==> config.mk <==
export PLATFORM = ihp-sg13g2
export DESIGN_NAME = stump_mem_arbiter
export DESIGN_NICKNAME = d
export VERILOG_FILES = /design/src/rtl/stump_mem_pkg.sv /design/src/rtl/stump_arb_pick.sv /design/src/rtl/stump_mem_arbiter.sv
export SDC_FILE = /design/constraint.sdc
export NUM_CORES = 1
export LEC_CHECK = 0
export ABC_AREA = 1
export ABC_CLOCK_PERIOD_IN_PS = 1200
export BUFFER_PORTS_ARGS = -buffer_cell sg13g2_buf_4
export CAP_MARGIN = 40
export CORE_MARGIN = 20
export CORE_UTILIZATION = 40
export CTS_BUF_LIST = sg13g2_buf_4
export CTS_CLUSTER_SIZE = 5
export DETAILED_ROUTE_END_ITERATION = 7
export PLACE_DENSITY = 0.75
export SYNTH_ARGS = -nofsm -noshare
export SYNTH_HDL_FRONTEND = slang
export SYNTH_SLANG_ARGS = --single-unit
==> constraint.sdc <==
create_clock -name clk -period 1.2 [get_ports clk]
set_input_delay 0.18 -clock clk [delete_from_list [all_inputs] [get_ports clk]]
set_output_delay 0.18 -clock clk [all_outputs]
set_load 0.005 [all_outputs]
==> src/rtl/stump_mem_pkg.sv <==
// Shared types and defaults for the Stump memory-port arbiter.
// Holds the access-sequencing state enum, owner encoding and a counter-width helper.
package stump_mem_pkg;

    localparam int DEF_ADDR_W = 16;
    localparam int DEF_DATA_W = 16;

    typedef enum logic [1:0] {
        IDLE  = 2'd0,
        ISSUE = 2'd1,
        WAIT  = 2'd2,
        DONE  = 2'd3
    } arb_state_e;

    localparam logic OWN_CPU = 1'b0;
    localparam logic OWN_DMA = 1'b1;

    // Bits needed to hold values 0..n, never less than one.
    function automatic int bits_for(input int n);
        return (n < 2) ? 1 : $clog2(n + 1);
    endfunction

endpackage

==> src/rtl/stump_arb_pick.sv <==
// Winner select for the shared memory port: fixed CPU priority, with DMA forced
// through once the CPU has won STARVE_LIM contended arbitrations in a row.
module stump_arb_pick
    import stump_mem_pkg::*;
#(
    parameter int STARVE_LIM = 4
) (
    input  logic clk,
    input  logic rst,
    input  logic cpu_req,
    input  logic dma_req,
    input  logic grant_en,
    output logic grant_dma
);

    localparam int CW = bits_for(STARVE_LIM);

    logic [CW-1:0] starve_cnt;
    logic          at_lim;

    assign at_lim    = (starve_cnt == CW'(STARVE_LIM));
    assign grant_dma = dma_req & (~cpu_req | at_lim);

    // Counts only CPU wins that made a waiting DMA lose; saturates at the limit.
    always_ff @(posedge clk) begin
        if (rst) begin
            starve_cnt <= '0;
        end else if (grant_en) begin
            if (grant_dma)
                starve_cnt <= '0;
            else if (dma_req && !at_lim)
                starve_cnt <= starve_cnt + 1'b1;
        end
    end

endmodule

==> src/rtl/stump_mem_arbiter.sv <==
// Shares the single Stump memory port between the CPU and a DMA/debug master.
// One access at a time: IDLE (arbitrate) -> ISSUE (strobe) -> WAIT (MEM_LAT) -> DONE (ack).
module stump_mem_arbiter
    import stump_mem_pkg::*;
#(
    parameter int ADDR_W     = DEF_ADDR_W,
    parameter int DATA_W     = DEF_DATA_W,
    parameter int MEM_LAT    = 1,
    parameter int STARVE_LIM = 4
) (
    input  logic              clk,
    input  logic              rst,
    input  logic              cpu_req,
    input  logic              cpu_wen,
    input  logic [ADDR_W-1:0] cpu_addr,
    input  logic [DATA_W-1:0] cpu_wdata,
    output logic              cpu_ack,
    output logic [DATA_W-1:0] cpu_rdata,
    output logic              cpu_stall,
    input  logic              dma_req,
    input  logic              dma_wen,
    input  logic [ADDR_W-1:0] dma_addr,
    input  logic [DATA_W-1:0] dma_wdata,
    output logic              dma_ack,
    output logic [DATA_W-1:0] dma_rdata,
    output logic              mem_ren,
    output logic              mem_wen,
    output logic [ADDR_W-1:0] mem_addr,
    output logic [DATA_W-1:0] mem_wdata,
    input  logic [DATA_W-1:0] mem_rdata,
    output logic              owner
);

    localparam int LAT_W = bits_for(MEM_LAT - 1);

    typedef struct packed {
        logic              wen;
        logic [ADDR_W-1:0] addr;
        logic [DATA_W-1:0] wdata;
    } mem_req_t;

    arb_state_e        state, state_nxt;
    logic [LAT_W-1:0]  lat_cnt;
    mem_req_t          cpu_side, dma_side, req_q;
    logic              owner_q;
    logic [DATA_W-1:0] cpu_rdata_q, dma_rdata_q;
    logic              grant_en, grant_dma;
    logic              last_wait;

    assign cpu_side = '{wen: cpu_wen, addr: cpu_addr, wdata: cpu_wdata};
    assign dma_side = '{wen: dma_wen, addr: dma_addr, wdata: dma_wdata};

    assign grant_en  = (state == IDLE) & (cpu_req | dma_req);
    assign last_wait = (state == WAIT) & (lat_cnt == '0);

    stump_arb_pick #(
        .STARVE_LIM(STARVE_LIM)
    ) u_pick (
        .clk      (clk),
        .rst      (rst),
        .cpu_req  (cpu_req),
        .dma_req  (dma_req),
        .grant_en (grant_en),
        .grant_dma(grant_dma)
    );

    always_comb begin
        state_nxt = state;
        mem_ren   = 1'b0;
        mem_wen   = 1'b0;
        cpu_ack   = 1'b0;
        dma_ack   = 1'b0;
        case (state)
            IDLE: begin
                if (grant_en)
                    state_nxt = ISSUE;
            end
            ISSUE: begin
                mem_ren   = ~req_q.wen;
                mem_wen   = req_q.wen;
                state_nxt = WAIT;
            end
            WAIT: begin
                if (lat_cnt == '0)
                    state_nxt = DONE;
            end
            DONE: begin
                cpu_ack   = (owner_q == OWN_CPU);
                dma_ack   = (owner_q == OWN_DMA);
                state_nxt = IDLE;
            end
            default: state_nxt = IDLE;
        endcase
    end

    always_ff @(posedge clk) begin
        if (rst) begin
            state       <= IDLE;
            lat_cnt     <= '0;
            req_q       <= '0;
            owner_q     <= OWN_CPU;
            cpu_rdata_q <= '0;
            dma_rdata_q <= '0;
        end else begin
            state <= state_nxt;
            // Payload is frozen at grant; later changes by the requester are ignored.
            if (grant_en) begin
                owner_q <= grant_dma ? OWN_DMA : OWN_CPU;
                req_q   <= grant_dma ? dma_side : cpu_side;
            end
            if (state == ISSUE)
                lat_cnt <= LAT_W'(MEM_LAT - 1);
            else if (state == WAIT && lat_cnt != '0)
                lat_cnt <= lat_cnt - 1'b1;
            // Writes leave the owner's read register untouched.
            if (last_wait && !req_q.wen) begin
                if (owner_q == OWN_DMA)
                    dma_rdata_q <= mem_rdata;
                else
                    cpu_rdata_q <= mem_rdata;
            end
        end
    end

    assign mem_addr  = req_q.addr;
    assign mem_wdata = req_q.wdata;
    assign owner     = owner_q;
    assign cpu_rdata = cpu_rdata_q;
    assign dma_rdata = dma_rdata_q;
    assign cpu_stall = cpu_req & ~cpu_ack;

endmodule
==> results of run 1 <==
## power groups by stage
| stage | Clock [mW] | Combinational [mW] | Sequential, mW |
|---|---|---|---|
| after floorplan | 0 | 0.699 | 3.66 |
| after global placement | 0 | 1.20 | 3.68 |
| after detailed placement | 0 | 1.21 | 3.69 |
| after CTS | 1.16 | 1.22 | 3.65 |
| after global routing | 1.27 | 1.34 | 3.67 |
| final | 1.12 | 1.21 | 3.65 |
## cell families after synthesis
family / Yosys count
DFF: 72
AOI/OAI and AO/OA: 101
other: 1
buffers and inverters: 135
xor gates and xnor gates: 1
and+or+nand+nor: 195
## routing by layer
layer   vias to the layer above  wire (um)
Metal1                     2004          -
Metal4                        0        147
Metal5                        -          0
Metal2                     1549       9010
Metal3                       38       8010
## final cells by class
class,count,area share [%]
tie cells,72,5.04
flip-flops and latches,72,34.0
inverters,71,3.78
clock buffers,17,2.38
multi-input cells,297,28.0
clock inverters,8,0.420
repair buffers,208,26.4
## state kept, by name, summed over array words and instances (netlist names)
name               flops
req_q                  1
dma_rdata             16
cpu_rdata             16
mem_wdata             16
state                  2
u_pick.starve_cnt      3
lat_cnt                1
owner                  1
mem_addr              16
## worst max-delay path: stages, from the launching register on
cell and delay, ns:
dfrbpq_1 0.23, nor2_2 0.08, o21ai_1 0.11, buf_1 0.16
inv_4 0.07, buf_2 0.17, nand2_2 0.08, nor2b_2 0.06
nor2b_1 0.03
## path summary, 6_finish.rpt
path | startpoint | end | slack (ns)
max | state[1] | mem_addr[11] | 0.10
min | mem_rdata[7] | cpu_rdata[7] | 0.1
max reg2reg | state[1] | mem_addr[11] | 0.10
min reg2reg | cpu_rdata[13] | cpu_rdata[13] | 0.29
## through the flow
stage	power [mW]	setup WS (ns)	cells	area, um^2
2_1_floorplan	4.36	0.338	576	7970
3_3_place_gp	4.88	0.104	718	10000
3_5_place_dp	4.91	0.0594	718	10000
4_1_cts	6.04	0.0550	743	10300
5_1_grt	6.27	0.00865	745	10400
6_report	5.98	0.103	745	10400
## repair_timing
| action | CTS | global route |
|---|---|---|
| hold buffers | 0 | 0 |
| setup buffers | 0 | 2 |
| setup endpoints to repair | 0 | 21 |
| resized for setup | 0 | 4 |
## cell usage in the layout (no fill, tap or decap), types with 3 or more instances in the layout
cell      synthesis  final
a21oi_1          68     68
buf_1            40     36
buf_2            12      9
buf_4             6    177
buf_8             6      3
dfrbpq_1         72     72
inv_1            70     78
nand2_1          12     12
nand2_2          63     63
nand3_1          35     35
nor2_1            7      7
nor2b_1          39     39
nor2b_2          30     30
nor3_1            4      4
o21ai_1          33     33
tiehi             1     72
==> summary.txt, run 1 <==
Pins Over Slew Limit - 0
Tightest Pin Transition - 0.186 ns
Synth top area share - 47.3%
Synth area leader - dfrbpq_1
Metal2 global-route usage - 18.6%
Max FO, Critical Path - 8
Total global-route track usage - 7.68%
Post-DP HPWL - 14.5 mm
Mux share of post-synthesis cell area - 0%
Die width - 177 um
Worst hold-check slack - 0.0995 ns
Clock transition at path regs - 0.05 ns
DRC violations left - 0
Initial DRT Pass Iterations - 4
VDD IR max - 0.0131 V
P_int - 4.76 mW
Leakage Power - 547 nW
Metal3 usage - 12.8%
Clk Latency, worst-skew pair - 0.28 ns
Die ar. - 31,200 um^2
Max-fanout violation count - 1
CTS tree - done
Row count - 35
Share of post-route cells with drive strength above 1 - 38.3%
Power Density - 577 nW/um^2
Vias in the first global route - 4,027
Drt via density - 4.82
Clock Sinks - 72
Synth area leaders - dfrbpq_1 47%, nand2_2 9.2%, a21oi_1 8.3%
Nets@finish - 825
Unrepaired setup endpoints after global routing - false
Tap cells - 0
DR vias - 3,591
Grt total ovfl - 0
Post-synthesis compound-gate area fraction - 12.3%
Syn Std Cell Area - 7460 um^2
Slew HR - 92.6%
CP Launch Type - flop
Initial Util - 41.3%
Crit Path Category - reg2reg
CP Capture Type - flop
Final-report hold violation count - 0
Detailed Route WL - 17.2 mm
Yosys cell types - 21
Gr busiest metal - Metal2
Root Buffer - buf_4
Top FF cell, synth - dfrbpq_1
Top post-synthesis cells by count - 72 x dfrbpq_1, 70 x inv_1, 68 x a21oi_1
Synth Warn # - 1
Min Clock Period, post-route - 1.10 ns
Die Y - 177 um
Xor/xnor share of the synthesized area - 0.195%
Fillers - 1,022
Combinational power share - 20.3%
First-pass GRT wire length - 26.6 mm
Synthesized area per cell - 14.8 um^2
CP Data Required Time - 1.37 ns
Max frequency - 912 MHz
Seq/Total Area, Yosys - 47.3%
Run status - complete, but fails checks
Class of the worst hold path - in2reg
FF+latch area - 3530 um^2
Area of the multi-input gates - 2900 um^2
ANT nets after route - 0
N_diodes - 0
Syn Inst Count - 505
DR WL/cell - 23.0 um
Max cap viols - 0
Final worst-path cycle share - 91.4%
Final GP Congestion - 0.578
DRT iter0 DRCs - 115
Reg2Reg Depth - 8
Main combinational cell family by area after synthesis - simple AND/OR/NAND/NOR gates
Core area - 18,000 um^2
P_sw - 1.22 mW
Clock share of power - 18.7%
Largest net degree at the start of global routing - 17
Worst Clk Skew - 0.00553 ns
Io pins - 156
Data arrival time of the worst path - 1.26 ns
Final setup violation count - 0
Post-layout util - 57.5%
Sequential Power Share - 61.0%
Buffers on Ports - 155
Simple-gate share of the synthesized area - 26.4%
Layout area overhead - 39.1%
Top-count cell post-synth - dfrbpq_1
Num CTS Buffers - 17
GR Layer Usage Metal4 - 0%
Depth of the CTS H-tree - 4
Antenna violations before repair - 0
Setup TNS - 0 ns
Synth Register Bits - 72
CTS Buffer Depth - 2
Hold depth - 3
Switching share of power - 20.4%
Failing checks - fanout limit
(Power assumes the default switching activity.)
==> run 2, diff against run 1 <==
ABC_CLOCK_PERIOD_IN_PS = unset   (was 1200)
CORE_UTILIZATION = 25   (was 40)
PLACE_DENSITY = 0.54   (was 0.75)
==> run 2 against run 1 <==
Effect of this change:
- the run still ends with fanout limit unresolved
- first-iteration DRC count is 28% lower
- clock skew is 0.0034 ns lower
- power is 0.21% lower
- sequential power hardly changed
- worst hold slack worse by 0.052 ns
- setup slack better by 0.019 ns
- critical path type is now reg2out
- global-route usage is 2.2 points lower
- core utilization is 21 points lower
- combinational power hardly changed
- sequential share of layout area is 0.12 points higher
- cell count is 0.54% lower
- non-clock buffer count is 4 lower
==> summary.txt, run 2 (same netlist as run 1, synthesis figures left out) <==
P_sw - 1.22 mW (-0.48%)
Clock transition at path regs - 0.04 ns (about the same)
Initial Util - 26.0% (-15 points)
Final worst-path cycle share - 89.8% (-1.6 points)
Inst Count DP - 715 (-0.42%)
Total global-route track usage - 5.45% (-2.2 points)
R2R Path Start - state[1]
Grt total ovfl - 0 (unchanged)
Crit Path Category - reg2out
Buffers on Ports - 155 (unchanged)
CP max stage delay - 0.24 ns (about the same)
Most frequent cells in the layout - 175 x buf_4, 78 x inv_1, 72 x dfrbpq_1, 72 x tiehi, 68 x a21oi_1
Num CTS Buffers - 17 (unchanged)
Pre-CTS setup slack - 0.0956 ns (+0.0362 ns)
DR WL/cell - 23.9 um (+3.8%)
Leakage Power - 1200 nW (+120%)
Share of post-route cells with drive strength above 1 - 38.6% (+0.34 points)
First-pass GRT wire length - 27.3 mm (+2.5%)
Nets@finish - 821 (-0.48%)
Data arrival time of the worst path - 0.90 ns (-0.36 ns)
Largest delay share family, worst path - simple AND/OR/NAND/NOR gates
Clock share of power - 18.5% (-0.2 points)
Die Y - 213 um (+20%)
Reg2Reg Depth - 6 (-2)
Critical Path Start - state[1]
CP Data Required Time - 1.02 ns (-0.35 ns)
Tightest Pin Transition - 0.209 ns (+0.0227 ns)
Max FO, Critical Path - 6 (-2)
Crit path buf inv count - 1 (-2)
Power Density - 577 nW/um^2 (+0.14%)
Worst path slowest cell - dfrbpq_1
Die width - 213 um (+20%)
Max-fanout violation count - 1 (unchanged)
Class of the worst hold path - in2reg
CP Capture Type - output pin
Non-Filler Instances - 741 (-0.54%)
DR vias - 3,549 (-1.2%)
Max cap viols - 0 (unchanged)
Pins Over Slew Limit - 0 (unchanged)
Io pins - 156 (unchanged)
Post-DP HPWL - 15.1 mm (+4.5%)
Clock Sinks - 72 (unchanged)
Unrepaired setup endpoints after global routing - true
Die ar. - 45,200 um^2 (+45%)
Tap cells - 0 (unchanged)
Depth of the CTS H-tree - 4 (unchanged)
Row count - 44 (+26%)
CP cell instances - nand2_1 > nor2_2 > nor2b_1 > buf_4
CP Launch Type - flop
Hold depth - 2 (-1)
Max frequency - 928 MHz (+1.8%)
Largest net degree at the start of global routing - 17 (unchanged)
Most common cell after layout, fill and taps aside - buf_4
Final-report hold violation count - 0 (unchanged)
Final GP Congestion - 0.563 (-2.6%)
Core area - 28,700 um^2 (+59%)
VDD IR max - 0.00589 V (-55%)
Hold Crit Start - rst
Sequential Power Share - 61.3% (+0.3 points)
Drt via density - 4.79 (-0.64%)
Clk Latency, worst-skew pair - 0.29 ns (about the same)
Root Buffer - buf_4
N_diodes - 0 (unchanged)
Final setup violation count - 0 (unchanged)
Detailed Route WL - 17.7 mm (+3.2%)
WP depth - 4 (-4)
Antenna violations before repair - 0 (unchanged)
Worst hold-check slack - 0.0478 ns (-0.0517 ns)
Setup WS post-layout - 0.122 ns (+0.0189 ns)
Run status - complete, but fails checks
Vias in the first global route - 3,941 (-2.1%)
Combinational power share - 20.2% (about the same)
ANT nets after route - 0 (unchanged)
DRT iter0 DRCs - 83 (-28%)
Min Clock Period, post-route - 1.08 ns (-0.0189 ns)
P_int - 4.75 mW (-0.15%)
DRC violations left - 0 (unchanged)
Switching share of power - 20.4% (-0.057 points)
Slew HR - 91.7% (-0.90 points)
CTS Buffer Depth - 2 (unchanged)
Layout area overhead - 38.6%
Worst Clk Skew - 0.00213 ns (-0.00339 ns)
Failing checks - fanout limit
CTS tree - done
Initial DRT Pass Iterations - 4 (unchanged)
run 2: timing repair:
action / CTS / global route
resized for setup: 0 / 4
endpoints found under the setup margin: 0 / 9
setup buffers: 0 / 1
hold buffers: 0 / 0
run 2: area by class of cell:
| type | count | area, um^2 |
|---|---|---|
| Fill cell | 1914 | 18300 |
| Sequential cell | 72 | 3530 |
| Multi-Input combinational cell | 297 | 2910 |
| Timing Repair Buffer | 204 | 2700 |
| Tie cell | 72 | 523 |
| Inverter | 71 | 392 |
| Clock buffer | 17 | 247 |
| Clock inverter | 8 | 43.5 |
run 2: power by group through the flow:
stage / logic, mW / registers [mW] / clock network, mW
detailed placement: 1.22 / 3.70 / 0
CTS: 1.23 / 3.66 / 1.16
global route: 1.34 / 3.67 / 1.25
finish: 1.21 / 3.66 / 1.10
floorplan: 0.699 / 3.66 / 0
global placement: 1.21 / 3.69 / 0
run 2: worst paths after layout:
path / endpoint / slack (ns)
max: cpu_stall / 0.12
min: owner / 0.05
min reg2reg: dma_rdata[4] / 0.29
max reg2reg: mem_wdata[7] / 0.13
run 2: stage by stage:
stage               util, %  power (mW)  area, um^2  setup TNS (ns)
CTS                    36.0        6.05       10300               0
global route           36.1        6.26       10300        -0.00868
detailed placement     35.0        4.92       10000               0
floorplan                 -        4.36        7970               0
global placement       35.0        4.91       10000               0
finish                 36.1        5.97       10300               0
run 2: per-layer routing:
layer   wire (um)  track usage [%]  vias up
Metal5         14                0        -
Metal4         47                0        4
Metal3       8620             9.50       27
Metal2       9050             12.6     1515
Metal1          -                -     2003
